[src/rtl/pin_capt_sched_if.sv]
// Event output bus of the pin capture scheduler: a valid/ready stream
// carrying channel index, timestamp and captured pin level.
interface pin_capt_sched_if #(
    parameter int NCH   = 4,
    parameter int CNT_W = 16
);
    logic                     out_valid;
    logic                     out_ready;
    logic [$clog2(NCH)-1:0]   out_ch;
    logic [CNT_W+2:0]         out_ts;
    logic                     out_lvl;

    modport master (
        output out_valid,
        output out_ch,
        output out_ts,
        output out_lvl,
        input  out_ready
    );

    modport slave (
        input  out_valid,
        input  out_ch,
        input  out_ts,
        input  out_lvl,
        output out_ready
    );
endinterface

[src/rtl/pin_capt_sched.sv]
// Pin capture scheduler: timestamps strobes from NCH capture channels into
// one-deep per-channel slots and round-robins them onto one event stream.
module pin_capt_sched #(
    parameter int NCH   = 4,
    parameter int CNT_W = 16
) (
    input  logic                 clk300,
    input  logic                 rst_n,
    input  logic                 en,
    input  logic [NCH-1:0]       str,
    input  logic [3*NCH-1:0]     ptime,
    input  logic [NCH-1:0]       pin_lvl,
    input  logic [NCH-1:0]       ovf_clr,
    output logic [NCH-1:0]       ovf,
    output logic [CNT_W-1:0]     coarse,
    pin_capt_sched_if.master     ev
);
    localparam int CH_W = $clog2(NCH);
    localparam int TS_W = CNT_W + 3;

    logic [CNT_W-1:0] coarse_q, coarse_d;
    logic [NCH-1:0]   slot_vld_q, slot_vld_d;
    logic [TS_W-1:0]  slot_ts_q [NCH];
    logic [TS_W-1:0]  slot_ts_d [NCH];
    logic [NCH-1:0]   slot_lvl_q, slot_lvl_d;
    logic [NCH-1:0]   ovf_q, ovf_d, ovf_set;
    logic             out_valid_q, out_valid_d;
    logic [CH_W-1:0]  out_ch_q, out_ch_d;
    logic [TS_W-1:0]  out_ts_q, out_ts_d;
    logic             out_lvl_q, out_lvl_d;
    logic [CH_W-1:0]  last_grant_q, last_grant_d;

    logic             out_free;
    logic             gnt_found;
    logic [CH_W-1:0]  gnt_idx;

    // The output register can accept a new event when empty or being drained.
    assign out_free = !out_valid_q || ev.out_ready;

    // Round-robin search: first valid slot after the last granted one, with wrap.
    always_comb begin
        logic [CH_W:0] cand;
        gnt_found = 1'b0;
        gnt_idx   = '0;
        cand      = '0;
        for (int k = 1; k <= NCH; k++) begin
            cand = {1'b0, last_grant_q} + (CH_W+1)'(k);
            if (cand >= (CH_W+1)'(NCH)) begin
                cand = cand - (CH_W+1)'(NCH);
            end
            if (!gnt_found && slot_vld_q[cand[CH_W-1:0]]) begin
                gnt_found = 1'b1;
                gnt_idx   = cand[CH_W-1:0];
            end
        end
    end

    // Slot capture/release and sticky overflow; a slot being granted may reload.
    always_comb begin
        logic take;
        slot_vld_d = slot_vld_q;
        slot_ts_d  = slot_ts_q;
        slot_lvl_d = slot_lvl_q;
        ovf_set    = '0;
        take       = 1'b0;
        for (int i = 0; i < NCH; i++) begin
            take = out_free && gnt_found && (gnt_idx == CH_W'(i));
            if (en && str[i]) begin
                if (!slot_vld_q[i] || take) begin
                    slot_vld_d[i] = 1'b1;
                    slot_ts_d[i]  = {coarse_q, ptime[3*i +: 3]};
                    slot_lvl_d[i] = pin_lvl[i];
                end else begin
                    ovf_set[i] = 1'b1;
                end
            end else if (take) begin
                slot_vld_d[i] = 1'b0;
            end
        end
        ovf_d = (ovf_q & ~ovf_clr) | ovf_set;
    end

    // Output register load from the granted slot, plus the free-running counter.
    always_comb begin
        out_valid_d  = out_valid_q;
        out_ch_d     = out_ch_q;
        out_ts_d     = out_ts_q;
        out_lvl_d    = out_lvl_q;
        last_grant_d = last_grant_q;
        coarse_d     = en ? coarse_q + CNT_W'(1) : coarse_q;
        if (out_free) begin
            if (gnt_found) begin
                out_valid_d  = 1'b1;
                out_ch_d     = gnt_idx;
                out_ts_d     = slot_ts_q[gnt_idx];
                out_lvl_d    = slot_lvl_q[gnt_idx];
                last_grant_d = gnt_idx;
            end else begin
                out_valid_d = 1'b0;
            end
        end
    end

    // State registers; reset leaves channel 0 with first priority.
    always_ff @(posedge clk300) begin
        if (!rst_n) begin
            coarse_q     <= '0;
            slot_vld_q   <= '0;
            slot_lvl_q   <= '0;
            ovf_q        <= '0;
            out_valid_q  <= 1'b0;
            out_ch_q     <= '0;
            out_ts_q     <= '0;
            out_lvl_q    <= 1'b0;
            last_grant_q <= CH_W'(NCH-1);
            for (int i = 0; i < NCH; i++) begin
                slot_ts_q[i] <= '0;
            end
        end else begin
            coarse_q     <= coarse_d;
            slot_vld_q   <= slot_vld_d;
            slot_lvl_q   <= slot_lvl_d;
            ovf_q        <= ovf_d;
            out_valid_q  <= out_valid_d;
            out_ch_q     <= out_ch_d;
            out_ts_q     <= out_ts_d;
            out_lvl_q    <= out_lvl_d;
            last_grant_q <= last_grant_d;
            for (int i = 0; i < NCH; i++) begin
                slot_ts_q[i] <= slot_ts_d[i];
            end
        end
    end

    assign coarse       = coarse_q;
    assign ovf          = ovf_q;
    assign ev.out_valid = out_valid_q;
    assign ev.out_ch    = out_ch_q;
    assign ev.out_ts    = out_ts_q;
    assign ev.out_lvl   = out_lvl_q;
endmodule

[src/flat_wrapper.sv]
// flat-port wrapper written by rule: the top's interface ports become plain ports
module pin_capt_sched_flat 
#(
    parameter int NCH   = 4,
    parameter int CNT_W = 16
)
  (clk300, rst_n, en, str, ptime, pin_lvl, ovf_clr, ovf, coarse, ev_out_valid, ev_out_ch, ev_out_ts, ev_out_lvl, ev_out_ready);
  pin_capt_sched_if #(.NCH(NCH), .CNT_W(CNT_W)) ev_i ();
  input  logic clk300;
  input  logic rst_n;
  input  logic en;
  input  logic [NCH-1:0] str;
  input  logic [3*NCH-1:0] ptime;
  input  logic [NCH-1:0] pin_lvl;
  input  logic [NCH-1:0] ovf_clr;
  output logic [NCH-1:0] ovf;
  output logic [CNT_W-1:0] coarse;
  output wire logic [$bits(ev_i.out_valid)-1:0] ev_out_valid;
  output wire logic [$bits(ev_i.out_ch)-1:0] ev_out_ch;
  output wire logic [$bits(ev_i.out_ts)-1:0] ev_out_ts;
  output wire logic [$bits(ev_i.out_lvl)-1:0] ev_out_lvl;
  input wire logic [$bits(ev_i.out_ready)-1:0] ev_out_ready;
  assign ev_out_valid = ev_i.out_valid;
  assign ev_out_ch = ev_i.out_ch;
  assign ev_out_ts = ev_i.out_ts;
  assign ev_out_lvl = ev_i.out_lvl;
  assign ev_i.out_ready = ev_out_ready;
  pin_capt_sched #(.NCH(NCH), .CNT_W(CNT_W)) u_core (.clk300(clk300), .rst_n(rst_n), .en(en), .str(str), .ptime(ptime), .pin_lvl(pin_lvl), .ovf_clr(ovf_clr), .ovf(ovf), .coarse(coarse), .ev(ev_i));
endmodule
[config.mk]
export PLATFORM = ihp-sg13g2
export DESIGN_NAME = pin_capt_sched_flat
export DESIGN_NICKNAME = d
export VERILOG_FILES = /design/src/rtl/pin_capt_sched_if.sv /design/src/rtl/pin_capt_sched.sv /design/src/flat_wrapper.sv
export SDC_FILE = /design/constraint.sdc
export NUM_CORES = 1
export LEC_CHECK = 0
export BUFFER_PORTS_ARGS = -buffer_cell sg13g2_buf_4
export CORE_ASPECT_RATIO = 0.9
export CORE_MARGIN = 18
export CORE_UTILIZATION = 59
export DETAILED_ROUTE_END_ITERATION = 8
export HOLD_SLACK_MARGIN = 0.06
export PLACE_DENSITY_LB_ADDON = 0.05
export SETUP_SLACK_MARGIN = 0.3
export SLEW_MARGIN = 30
export SYNTH_ARGS = -nofsm -noshare
export SYNTH_HDL_FRONTEND = slang
export SYNTH_SLANG_ARGS = --single-unit
[constraint.sdc]
create_clock -name clk300 -period 1.7 [get_ports clk300]
set_input_delay 0.17 -clock clk300 [delete_from_list [all_inputs] [get_ports clk300]]
set_output_delay 0.17 -clock clk300 [all_outputs]
set_load 0.05 [all_outputs]
== Word level (Yosys, flattened, before mapping) ==
Index checks and enable logic that the tools add are counted.

* RAM bits: 0
* Output and inout bits: 43
* ROM bits: 0
* Latch bits: 0
* Memories: 0
* Flip-flop bits (word level): 129

* Divide/modulo/power cells: 0
* Bitwise logic cells: 4
* Reductions and logical operators: 39
* Eq/ne operators: 7
* Muxes and demuxes: 46
* Multipliers: 0
* $add $sub $neg: 9
* Shifts and indexed selects: 0
* $lt $le $gt $ge: 10

{| class="wikitable"
|+ Operator list
! operator !! count
|-
| binary-select mux 19 bit (select 2 bit) || 1
|-
| two-way mux 19 bit || 2
|-
| two-way mux 1 bit || 30
|-
| AND reduction 2 bit || 9
|-
| adder 16 x 1 -> 16 bit, second input constant || 1
|-
| two-way mux 2 bit || 8
|-
| greater-or-equal comparator 3 bit, second input constant || 5
|-
| less-than comparator 2 x 3 -> 1 bit, second input constant || 5
|-
| logical AND 1 bit || 12
|-
| binary-select mux 1 bit (select 2 bit) || 5
|-
| logical NOT 1 bit || 8
|-
| != test 2 bit, second input constant || 4
|-
| nonzero test 2 bit || 4
|-
| subtractor 2 x 1 -> 2 bit, second input constant || 4
|-
| adder 2 x 2 -> 3 bit, second input constant || 2
|-
| logical OR 1 bit || 5
|-
| bitwise AND 4 bit || 1
|-
| == test 2 bit, second input constant || 2
|-
| inverter 4 bit || 1
|-
| bitwise OR 4 bit || 1
|-
| adder 2 x 1 -> 3 bit, second input constant || 1
|-
| adder 2 x 3 -> 3 bit, second input constant || 1
|-
| inverter 2 -> 3 bit || 1
|-
| == test 2 x 1 -> 1 bit, second input constant || 1
|-
| logical NOT 2 bit || 1
|}

== Logic depth before layout (Yosys ltp) ==
Gate-level depths: netlist (run 1).

* Depth after elaboration: 21
* Mapped depth: 9
* Gate-level depth less buffers: 5

== Worst setup path after synthesis (run 1) ==
Ideal clock, no wire load.

* Path type: flip-flop to flip-flop
* Start point: register u_core.coarse_q[0], in the netlist u_core.coarse[0]
* End point: register u_core.coarse_q[13], in the netlist u_core.coarse[13]
* Cell stages (with the launch flop): 6
* Clock period less this slack: 1,453 ps
* Buffers on the path: 0
* Path slack: 247 ps
* Arrival time: 1,331 ps
* Cells stage by stage: dfrbpq_1 > nand4_1 > nor3_2 > nand4_1 > nor3_2 > mux2_1

* Word-level cells in the longest chain between the ends: 1

{| class="wikitable"
|+ Ends and longest elaborated chain
! item !! line !! text
|-
| start, declared || pin_capt_sched.sv:21 || <nowiki>logic [CNT_W-1:0] coarse_q, coarse_d;</nowiki>
|-
| start signal, assigned || pin_capt_sched.sv:120 || <nowiki>coarse_q <= coarse_d;</nowiki>
|-
| adder 16 x 1 -> 16 bit || pin_capt_sched.sv:90 || <nowiki>coarse_d = en ? coarse_q + CNT_W'(1) : coarse_q;</nowiki>
|}

Every way passes these cells.
A chain may end at the register's enable or synchronous reset.

== Worst setup path in the final report (run 1) ==
* Start point: register u_core.slot_vld_q[3]
* End point: register u_core.slot_ts_q[68] (netlist name)

* Word-level cells in the longest chain between the ends: 16

{| class="wikitable"
|+ Ends and longest elaborated chain
! item !! line !! text
|-
| start, declared || pin_capt_sched.sv:22 || <nowiki>logic [NCH-1:0] slot_vld_q, slot_vld_d;</nowiki>
|-
| start signal, assigned || pin_capt_sched.sv:121 || <nowiki>slot_vld_q <= slot_vld_d;</nowiki>
|-
| binary-select mux 1 bit (select 2 bit) || pin_capt_sched.sv:51 || <nowiki>if (!gnt_found && slot_vld_q[cand[CH_W-1:0]]) begin</nowiki>
|-
| two-way mux 1 bit (not written as such) || pin_capt_sched.sv:51 ||
|-
| two-way mux 1 bit || pin_capt_sched.sv:51 ||
|-
| logical NOT 1 bit || pin_capt_sched.sv:51 ||
|-
| logical AND 1 bit || pin_capt_sched.sv:51 ||
|-
| two-way mux 1 bit || pin_capt_sched.sv:51 ||
|-
| logical NOT 1 bit || pin_capt_sched.sv:51 ||
|-
| logical AND 1 bit || pin_capt_sched.sv:51 ||
|-
| two-way mux 1 bit || pin_capt_sched.sv:51 ||
|-
| logical NOT 1 bit || pin_capt_sched.sv:51 ||
|-
| logical AND 1 bit || pin_capt_sched.sv:51 ||
|-
| two-way mux 2 bit / two-way mux 1 bit (equally long branches) || pin_capt_sched.sv:51 ||
|-
| logical NOT 2 bit / logical AND 1 bit (equally long branches) || pin_capt_sched.sv:67 || <nowiki>take = out_free && gnt_found && (gnt_idx == CH_W'(i));</nowiki>
|-
| logical AND 1 bit (*) || pin_capt_sched.sv:67 ||
|-
| logical OR 1 bit (*) || pin_capt_sched.sv:69 || <nowiki>if (!slot_vld_q[i] || take) begin</nowiki>
|-
| AND reduction 2 bit (no source line) (*) || n/a ||
|-
| end signal, assigned by index || pin_capt_sched.sv:130 || <nowiki>slot_ts_q[i] <= slot_ts_d[i];</nowiki>
|-
| end, declared || pin_capt_sched.sv:23 || <nowiki>logic [TS_W-1:0] slot_ts_q [NCH];</nowiki>
|}

Every way passes the cells marked *; elsewhere a longest branch is shown, timed or not. The select of a mux whose other input is x is not followed.

==> results.py, run 1 <==
metrics = {
    "timing": {
        "final-setup-viol-count": 0,
        "tightest_slew_ns": 0.2885,
        "timing.max_slew.rel_slack_pct": 88.49,
        "timing.fmax_ghz": 0.7010,
        "fin_tns_setup_ns": 0,
        "postLayoutSetupSlackWorst_ns": 0.2735,
        "timing.clock.skew_ns": 0.005266,
        "timing_max_transition_violations_final": 0,
        "max_fanout_violation_count": 1,
        "final.period_utilization_pct": 83.91,
        "timing.final.hold_violations": 0,
        "rsz0062_at_grt": "true",
        "period_needed_ns": 1.427,
    },
    "pwr": {
        "ir_worst_vdd_v": 0.005783,
        "leakage_uw": 0.3630,
        "power_uw": 9347,
        "powerDensity_nw_per_um2": 571.4,
    },
    "global_routing": {
        "antenna_violations_before_repair": 0,
        "grt_first_pass_wirelength_um": 37810,
        "first_global_vias": 5644,
        "groute.usage.overall_pct": 10.32,
        "pin_count_of_the_biggest_net_entering_global_routing": 17,
        "globalRoute.totalOverflow": 0,
    },
    "yosys": {
        "post_synthesis_area_per_instance_um2": 18.14,
        "netlist_instances": 664,
        "mappedNetlistArea_um2": 12050,
        "post-synth-top-count-cell": "dfrbpq_1",
        "synth_top_area_cell": "dfrbpq_1",
        "ys.warnings.count": 1,
        "synth_largest_type_area_fraction_pct": 52.46,
        "synth.ff_latch_count": 129,
        "synth.lib_cells_used.distinct": 29,
        "synth_common_cells": "129 x dfrbpq_1, 121 x mux2_1, 107 x nor2_1",
        "dominant_synthesized_flop_cell": "dfrbpq_1",
        "synth.area.top_cells": "dfrbpq_1 52%, mux2_1 18%, nor2_1 6.4%",
        "synth_sequential_area_ratio_pct": 52.46,
    },
    "clock_tree": {
        "clock_tree.root_cell": "buf_8",
        "clkSlewWorstSetupHoldPaths_ns": 0.02,
        "number_of_buffers_created_by_cts": 49,
        "clock_sinks": 129,
        "tritoncts_clock_tree": "done",
        "clock_path_buffers": 3,
        "number_of_h_tree_levels": 5,
        "clkLatencyLatePin_ns": 0.36,
    },
    "job": {
        "max_cap_violations": 0,
    },
    "critical_path": {
        "worstReg2RegEnd": "u_core.slot_ts_q[68]",
        "critPathMaxFanout": 8,
        "regToRegStartpoint": "u_core.slot_vld_q[3]",
        "timing.reg2reg.setup_slack_ns": 0.27,
        "cp.arrival_ns": 1.66,
        "critical_path_required_ns": 1.94,
        "ff2ff_path_depth": 8,
        "worstSetupPathType": "reg2reg",
        "critPathLaunchType": "flop",
        "critical_path.endpoint_type": "flop",
    },
    "run_status": {
        "run_status": "complete, but fails checks",
        "violations": "max-fanout violations",
    },
    "cells_and_area": {
        "final_nets": 1005,
        "fill_cells": 713,
        "diodes": 0,
        "finish.utilization_pct": 82.30,
        "design_area_final_um2": 16360,
        "areaGrowthSynthToFinish_pct": 35.78,
        "drive_gt1_share_pct": 17.73,
    },
    "placed_design": {
        "placed_cell_area_um2": 14000,
        "gp_congestion": 0.5105,
        "dp_slack_ns": 0.08579,
        "hpwl_um": 16710,
        "numPortBuffers": 70,
    },
    "die": {
        "well_tap_count": 0,
        "core_area_um2": 19880,
        "die_w_um": 186.6,
        "ios": 71,
        "die_height_um": 171.6,
        "starting_density_pct": 60.61,
        "total_die_area_um2": 32020,
        "core.rowCount": 35,
    },
    "drt": {
        "wire_per_inst_um": 24.90,
        "first_iter_violations": 328,
        "antenna_violating_nets_post_route": 0,
        "drcViolationCount": 0,
        "finalWirelength_um": 24300,
        "route.vias.total": 5419,
        "via_per_inst": 5.552,
        "drt_pre_antenna_iters": 7,
    },
    "hold_path": {
        "holdCritPathClass": "in2reg",
        "holdPathStages": 3,
        "min_delay_worst_endpoint": "u_core.slot_lvl_q[1]",
        "min_from": "pin_lvl[1]",
    },
}
==> power by group <==
group / switching (uW) / total [uW] / internal, uW
clock network: 1130 / 3920 / 2780
registers: 57.4 / 4340 / 4290
logic: 569 / 1090 / 517
total: 1760 / 9350 / 7590
==> cells by family after synthesis <==
kind of cell              share of synthesized area (%)
other                                           0.06024
xor gates and xnor gates                          1.687
muxes                                             18.22
DFF                                               52.46
buffers and inverters                             8.163
and+or+nand+nor                                   13.07
AOI/OAI and AO/OA                                 6.340
==> metal layers <==
metal | GRT usage, % | wire length, um | vias to the layer above
Metal1 | - | - | 2786
Metal2 | 25.81 | 12940 | 2488
Metal3 | 16.40 | 10490 | 145
Metal4 | 0.08408 | 877 | 0
Metal5 | 0 | 0 | -
==> metrics by stage <==
stage,hold slack (ns),instances
floorplan,0.2799,792
global placement,0.2892,877
detailed placement,0.2940,877
CTS,0.06195,957
global route,0.06376,976
finish,0.07751,976
==> cell usage in the layout, fill, tap and decap left out, types with 7 or more instances in the layout <==
cell type      count
tiehi            129
nand3_1           10
buf_1             56
a221oi_1          20
mux2_1           121
dlygate4sd3_1     21
buf_16            16
xor2_1             8
and2_1            31
inv_1             89
dfrbpq_1         122
nor2_1           107
buf_8             46
nand2_1           14
o21ai_1           35
buf_4             78
buf_2             15
a21oi_1            9
dfrbpq_2           7
==> final cells by class <==
cell class	count	area, um2	area share, %
repair buffers	183	2324	14.21
tie cells	129	936.2	5.723
inverters	88	479.0	2.928
multi-input cells	397	4777	29.20
clock buffers	49	1504	9.195
clock inverters	1	5.443	0.03327
flip-flops and latches	129	6332	38.71
==> how the worst max path moves through the flow <==
stage / start / end / slack (ns) / cells past startpoint
floorplan: u_core.coarse[3] / u_core.coarse[13] / 0.30 / 6
global placement: u_core.slot_vld_q[1] / u_core.slot_ts_q[58] / 0.16 / 6
detailed placement: u_core.slot_vld_q[1] / u_core.ev.out_ts[9] / 0.09 / 7
CTS: u_core.slot_vld_q[1] / u_core.ev.out_ts[10] / 0.26 / 8
global route: u_core.slot_vld_q[3] / u_core.ev.out_ts[10] / 0.23 / 7
finish: u_core.slot_vld_q[3] / u_core.slot_ts_q[68] / 0.27 / 8
==> flip-flops by register name, indices dropped and copies added, names as in the netlist <==
name	cells
u_core.ev.out_ts	19
u_core.slot_lvl_q	4
u_core.last_grant_q	2
u_core.ev.out_lvl	1
u_core.ev.out_valid	1
u_core.slot_ts_q	76
u_core.coarse	16
u_core.ev.out_ch	2
u_core.slot_vld_q	4
u_core.ovf	4
==> timing repair <==
item                       in CTS  in global routing
gates resized for setup        23                 34
setup endpoints to repair      92                 97
cloned                          0                  0
hold buffers                   21                  0
pin swaps                       5                  8
hold endpoints to repair       20                  0
setup buffers                   9                 19
==> critical path: stages, from the launching register on <==
cell      delay [ns]
dfrbpq_2        0.21
or4_1           0.28
buf_1           0.11
nand3_1         0.07
a21oi_1         0.07
a22oi_1         0.13
buf_2           0.13
buf_4           0.12
mux2_1          0.18
Note: power is estimated with default switching activity, not from simulation.
==> inputs of run 2 (changes only) <==
- CORE_UTILIZATION: 59 -> 53
- clock period: 1.7 -> 1.3 ns (I/O delays scaled with it)
==> run 2 against run 1 <==
  * The flow finishes with violations (max-fanout violations, negative setup slack)
  * Setup slack got worse by 0.29 ns
  * Clock power rose by 31%
  * Register-to-register slack got worse by 0.29 ns
  * Sequential power rose by 31%
  * Die area rose by 9.0%
  * Power rose by 34%
  * Hold slack got worse by 0.0072 ns
  * Critical path type unchanged
  * Largest power group unchanged
  * Highest routed layer is now Metal5
==> results.py, run 2 (same netlist as run 1, synthesis figures left out) <==
metrics = {
    "clock_tree": {
        "clock_tree.root_cell": "buf_8",
        "number_of_buffers_created_by_cts": 49,
        "clkLatencyLatePin_ns": 0.38,
        "clkSlewWorstSetupHoldPaths_ns": 0.02,
        "tritoncts_clock_tree": "done",
        "number_of_h_tree_levels": 5,
        "clock_path_buffers": 3,
        "clock_sinks": 129,
    },
    "timing": {
        "period_needed_ns": 1.320,
        "timing.max_slew.rel_slack_pct": 88.88,
        "timing.final.hold_violations": 0,
        "timing_max_transition_violations_final": 0,
        "timing.fmax_ghz": 0.7573,
        "rsz0062_at_grt": "true",
        "final-setup-viol-count": 16,
        "postLayoutSetupSlackWorst_ns": -0.02048,
        "timing.clock.skew_ns": 0.01361,
        "max_fanout_violation_count": 1,
        "final.period_utilization_pct": 101.6,
        "tightest_slew_ns": 0.2788,
    },
    "pwr": {
        "power_uw": 12540,
        "ir_worst_vdd_v": 0.009123,
        "leakage_uw": 0.4592,
        "powerDensity_nw_per_um2": 717.9,
    },
    "cells_and_area": {
        "drive_gt1_share_pct": 20.69,
        "ff_latch_area_um2": 6343,
        "areaGrowthSynthToFinish_pct": 45.02,
        "largest_reg_flops": 76,
        "final_nets": 1047,
        "multi_input_area_um2": 4814,
        "diodes": 0,
        "final_common_cell": "tiehi",
        "finish.utilization_pct": 78.86,
        "design_area_final_um2": 17470,
        "register_containing_the_most_flip_flops_in_the_final_layout": "u_core.slot_ts_q",
        "fill_cells": 843,
        "layout_common_cells": "129 x tiehi, 121 x mux2_1, 116 x dfrbpq_1, 103 x nor2_1, 89 x inv_1",
    },
    "critical_path": {
        "critical_path.endpoint_type": "flop",
        "critPathLaunchType": "flop",
        "critPathMaxFanout": 8,
        "worstSetupPathType": "reg2reg",
        "critical_path_required_ns": 1.52,
        "timing.reg2reg.setup_slack_ns": -0.02,
        "cp.arrival_ns": 1.54,
    },
    "placed_design": {
        "placed_cell_area_um2": 14330,
        "numPortBuffers": 70,
        "gp_congestion": 0.4970,
        "dp_slack_ns": -0.06520,
        "hpwl_um": 17050,
    },
    "drt": {
        "via_per_inst": 5.263,
        "first_iter_violations": 325,
        "drt_pre_antenna_iters": 4,
        "drcViolationCount": 0,
        "finalWirelength_um": 24320,
        "antenna_violating_nets_post_route": 0,
        "wire_per_inst_um": 23.84,
        "drt-metal2-wl_um": 12850,
        "metal4RoutedLength_um": 584,
        "detailroute.wirelength.metal3_um": 10870,
        "route.vias.total": 5368,
    },
    "die": {
        "core_area_um2": 22150,
        "well_tap_count": 0,
        "total_die_area_um2": 34900,
        "die_height_um": 179.0,
        "core.rowCount": 37,
        "ios": 71,
        "starting_density_pct": 54.38,
        "die_w_um": 194.9,
    },
    "global_routing": {
        "pin_count_of_the_biggest_net_entering_global_routing": 17,
        "first_global_vias": 5920,
        "antenna_violations_before_repair": 0,
        "groute.usage.overall_pct": 9.496,
        "globalRoute.totalOverflow": 0,
        "grt_first_pass_wirelength_um": 38010,
    },
    "hold_path": {
        "holdCritPathClass": "in2reg",
    },
    "run_status": {
        "run_status": "complete, but fails checks",
        "violations": "max-fanout violations, negative setup slack",
    },
    "job": {
        "max_cap_violations": 0,
    },
}
## run 2: where the power goes
part	total, uW	internal (uW)	switching (uW)
Clock	5130	3660	1470
Sequential	5680	5610	69.8
Combinational	1730	941	793
## run 2: stage by stage
stage | hold WS (ns) | setup TNS, ns | instances
2_1_floorplan | 0.2399 | -0.1591 | 792
3_3_place_gp | 0.2909 | -0.3348 | 892
3_5_place_dp | 0.2974 | -2.265 | 892
4_1_cts | 0.06107 | 0 | 1000
5_1_grt | 0.07189 | -2.071 | 1020
6_report | 0.07030 | -0.09895 | 1020
## run 2: area by class of cell
cell class                      instances  share of cell area [%]
Sequential cell                       129                   36.31
Multi-Input combinational cell        397                   27.55
Timing Repair Buffer                  225                   19.32
Clock buffer                           51                   8.692
Tie cell                              129                   5.359
Inverter                               88                   2.742
Clock inverter                          1                 0.03116
## run 2: per-layer routing
metal	GRT usage, %	share of wire (%)	up-vias
Metal1	-	-	2878
Metal3	15.12	45	106
Metal5	0	0.016	-
Metal4	0.3679	2.4	4
Metal2	23.69	53	2380
## run 2: what timing repair did
item                                    CTS  global route
resized for setup                        59            34
endpoints found under the setup margin  127           125
pin swaps                                25            28
endpoints found under the hold margin    27             1
cloned                                    0             0
setup buffers                            28            19
hold buffers                             28             1
## run 2: final timing paths
kind                                      startpoint                    to  cells after the start
worst min register to register         u_core.ovf[0]         u_core.ovf[0]                      2
worst max register to register  u_core.slot_vld_q[1]  u_core.ev.out_ts[15]                      8
worst min-delay path                          str[3]         u_core.ovf[3]                      4
worst max-delay path            u_core.slot_vld_q[1]  u_core.ev.out_ts[15]                      8
## run 2: critical path: stages, from the launching register on
cell      delay [ns]
dfrbpq_2        0.21
nor2b_2         0.10
o21ai_1         0.15
nand3_1         0.13
buf_4           0.13
buf_16          0.09
buf_16          0.08
mux2_1          0.13
a221oi_1        0.16
==> inputs of run 3 (changes only) <==
- TNS_END_PERCENT: not set -> 1
==> run 3 against run 2 <==
  * The flow still finishes with violations (max-fanout violations, negative setup slack)
  * Die area unchanged
  * Hold slack improved by 0.010 ns
  * Setup slack better by 0.019 ns
  * Wire length decreased by 2.5%
  * First-iteration DRC count is 30% lower
  * Maximum frequency rose by 1.4%
  * Final cell count decreased by 4.2%
  * Core utilization shrank 4.2 points
  * Cell area down 5.3%
  * Sequential share of layout area up 2.0 points
  * Global-route usage fell by 0.087 points
  * Clock-buffer cell count unchanged
  * Largest power group unchanged
  * Highest routed layer unchanged
==> results.py, run 3 (same netlist as run 1, synthesis figures left out) <==
metrics = {
    "drt": {
        "drt_pre_antenna_iters": 4,
        "first_iter_violations": 229,
        "finalWirelength_um": 23710,
        "via_per_inst": 5.354,
        "route.vias.total": 5231,
        "drcViolationCount": 0,
        "antenna_violating_nets_post_route": 0,
        "wire_per_inst_um": 24.26,
    },
    "pwr": {
        "pwr-share-clk_pct": 41.8,
        "share_of_power_burned_in_combinational_logic_pct": 12.0,
        "leakage_uw": 0.4839,
        "power.internal_uw": 10000,
        "powerDensity_nw_per_um2": 743.7,
        "sw_frac_of_total_pct": 18.73,
        "power_switching_uw": 2306,
        "ir_worst_vdd_v": 0.006914,
        "power.share.sequential_pct": 46.1,
    },
    "global_routing": {
        "globalRoute.totalOverflow": 0,
        "metal3_usage_pct": 14.95,
        "antenna_violations_before_repair": 0,
        "busiest_layer": "Metal2",
        "groute.usage.overall_pct": 9.409,
        "first_global_vias": 5566,
        "use_metal4_pct": 0.09197,
        "pin_count_of_the_biggest_net_entering_global_routing": 17,
        "grt_first_pass_wirelength_um": 37920,
        "metal2_usage_pct": 23.79,
    },
    "hold_path": {
        "min_delay_worst_endpoint": "u_core.ovf[3]",
        "min_from": "str[3]",
        "holdCritPathClass": "in2reg",
        "holdPathStages": 4,
    },
    "run_status": {
        "run_status": "complete, but fails checks",
        "violations": "max-fanout violations, negative setup slack",
    },
    "cells_and_area": {
        "diodes": 0,
        "drive_gt1_share_pct": 18.01,
        "final_common_cell": "tiehi",
        "layout_common_cells": "129 x tiehi, 121 x mux2_1, 117 x dfrbpq_1, 107 x nor2_1, 88 x inv_1",
        "design_area_final_um2": 16550,
        "areaGrowthSynthToFinish_pct": 37.36,
        "largest_reg_flops": 76,
        "fill_cells": 949,
        "register_containing_the_most_flip_flops_in_the_final_layout": "u_core.slot_ts_q",
        "final_nets": 1004,
        "finish.utilization_pct": 74.70,
    },
    "timing": {
        "timing_max_transition_violations_final": 0,
        "postLayoutSetupSlackWorst_ns": -0.001696,
        "timing.clock.skew_ns": 0.006264,
        "rsz0062_at_grt": "true",
        "timing.final.hold_violations": 0,
        "max_fanout_violation_count": 1,
        "whs_ns": 0.08067,
        "final-setup-viol-count": 1,
        "timing.max_slew.rel_slack_pct": 89.49,
        "period_needed_ns": 1.302,
        "final.period_utilization_pct": 100.1,
        "tightest_slew_ns": 0.2635,
        "timing.fmax_ghz": 0.7682,
    },
    "clock_tree": {
        "number_of_buffers_created_by_cts": 49,
        "tritoncts_clock_tree": "done",
        "clock_path_buffers": 3,
        "clkSlewWorstSetupHoldPaths_ns": 0.03,
        "number_of_h_tree_levels": 5,
        "clock_tree.root_cell": "buf_8",
        "clkLatencyLatePin_ns": 0.37,
        "clock_sinks": 129,
    },
    "critical_path": {
        "critical_path.endpoint_type": "flop",
        "critical_path_required_ns": 1.55,
        "worstSetupPathType": "reg2reg",
        "timing.reg2reg.setup_slack_ns": -0.002,
        "worstReg2RegEnd": "u_core.slot_ts_q[42]",
        "critPathLaunchType": "flop",
        "regToRegStartpoint": "u_core.slot_vld_q[1]",
        "critPathMaxFanout": 5,
        "ff2ff_path_depth": 9,
        "cp.arrival_ns": 1.55,
    },
    "die": {
        "die_w_um": 194.9,
        "ios": 71,
        "total_die_area_um2": 34900,
        "core_area_um2": 22150,
        "die_height_um": 179.0,
        "well_tap_count": 0,
        "starting_density_pct": 54.38,
        "core.rowCount": 37,
    },
    "job": {
        "max_cap_violations": 0,
    },
    "placed_design": {
        "dp_slack_ns": -0.1176,
        "numPortBuffers": 70,
        "hpwl_um": 17200,
        "placed_cell_area_um2": 14290,
        "gp_congestion": 0.4957,
    },
}
[run 3: through the flow]
| step | instances | setup TNS [ns] | total power (uW) |
|---|---|---|---|
| 2_1_floorplan | 792 | -0.2243 | 6537 |
| 3_3_place_gp | 895 | -0.8902 | 6966 |
| 3_5_place_dp | 895 | -2.415 | 6985 |
| 4_1_cts | 977 | 0 | 12310 |
| 5_1_grt | 977 | -2.343 | 12650 |
| 6_report | 977 | -0.001696 | 12310 |
[run 3: worst max-delay path by stage]
stage,from,end,slack (ns),cells past startpoint
after floorplan,u_core.coarse[3],u_core.coarse[13],-0.02,6
after global placement,u_core.slot_vld_q[3],u_core.ev.out_ts[12],-0.07,6
after detailed placement,u_core.slot_vld_q[3],u_core.ev.out_ts[17],-0.12,6
after CTS,u_core.slot_vld_q[1],u_core.ev.out_ts[12],0.05,9
after global routing,u_core.slot_vld_q[1],u_core.slot_ts_q[48],-0.06,9
final,u_core.slot_vld_q[1],u_core.slot_ts_q[42],-0.002,9
[run 3: timing repair]
item                                    in CTS  in global routing
setup buffers                                4                  0
endpoints found under the hold margin       28                  0
pin swaps                                   11                  7
gates cloned                                 0                  0
hold buffers                                26                  0
resized for setup                           33                  7
endpoints found under the setup margin     126                127
[run 3: power by group through the flow]
stage          clock (uW)  sequential (uW)  combinational, uW
2_1_floorplan           0             5870                664
3_3_place_gp            0             5710               1260
3_5_place_dp            0             5710               1270
4_1_cts              5170             5680               1460
5_1_grt              5390             5690               1570
6_report             5150             5680               1480
[run 3: per-layer routing]
layer,wire length [um],up-vias
Metal1,-,2790
Metal5,33,-
Metal4,451,2
Metal2,12710,2353
Metal3,10510,86
[run 3: critical path, cell delays in order, from the launching register on]
cell	delay, ns
dfrbpq_2	0.19
buf_2	0.08
nand2b_1	0.04
a21o_1	0.12
nand3_1	0.11
buf_4	0.13
a22oi_1	0.13
buf_8	0.13
buf_8	0.08
mux2_1	0.16
[run 3: area by class of cell]
type	instances	area [um2]	area share, %
Multi-Input combinational cell	397	4786	28.92
Clock inverter	1	5.443	0.03289
Timing Repair Buffer	182	2480	14.99
Sequential cell	129	6341	38.32
Clock buffer	51	1519	9.177
Inverter	88	480.8	2.905
Tie cell	129	936.2	5.657
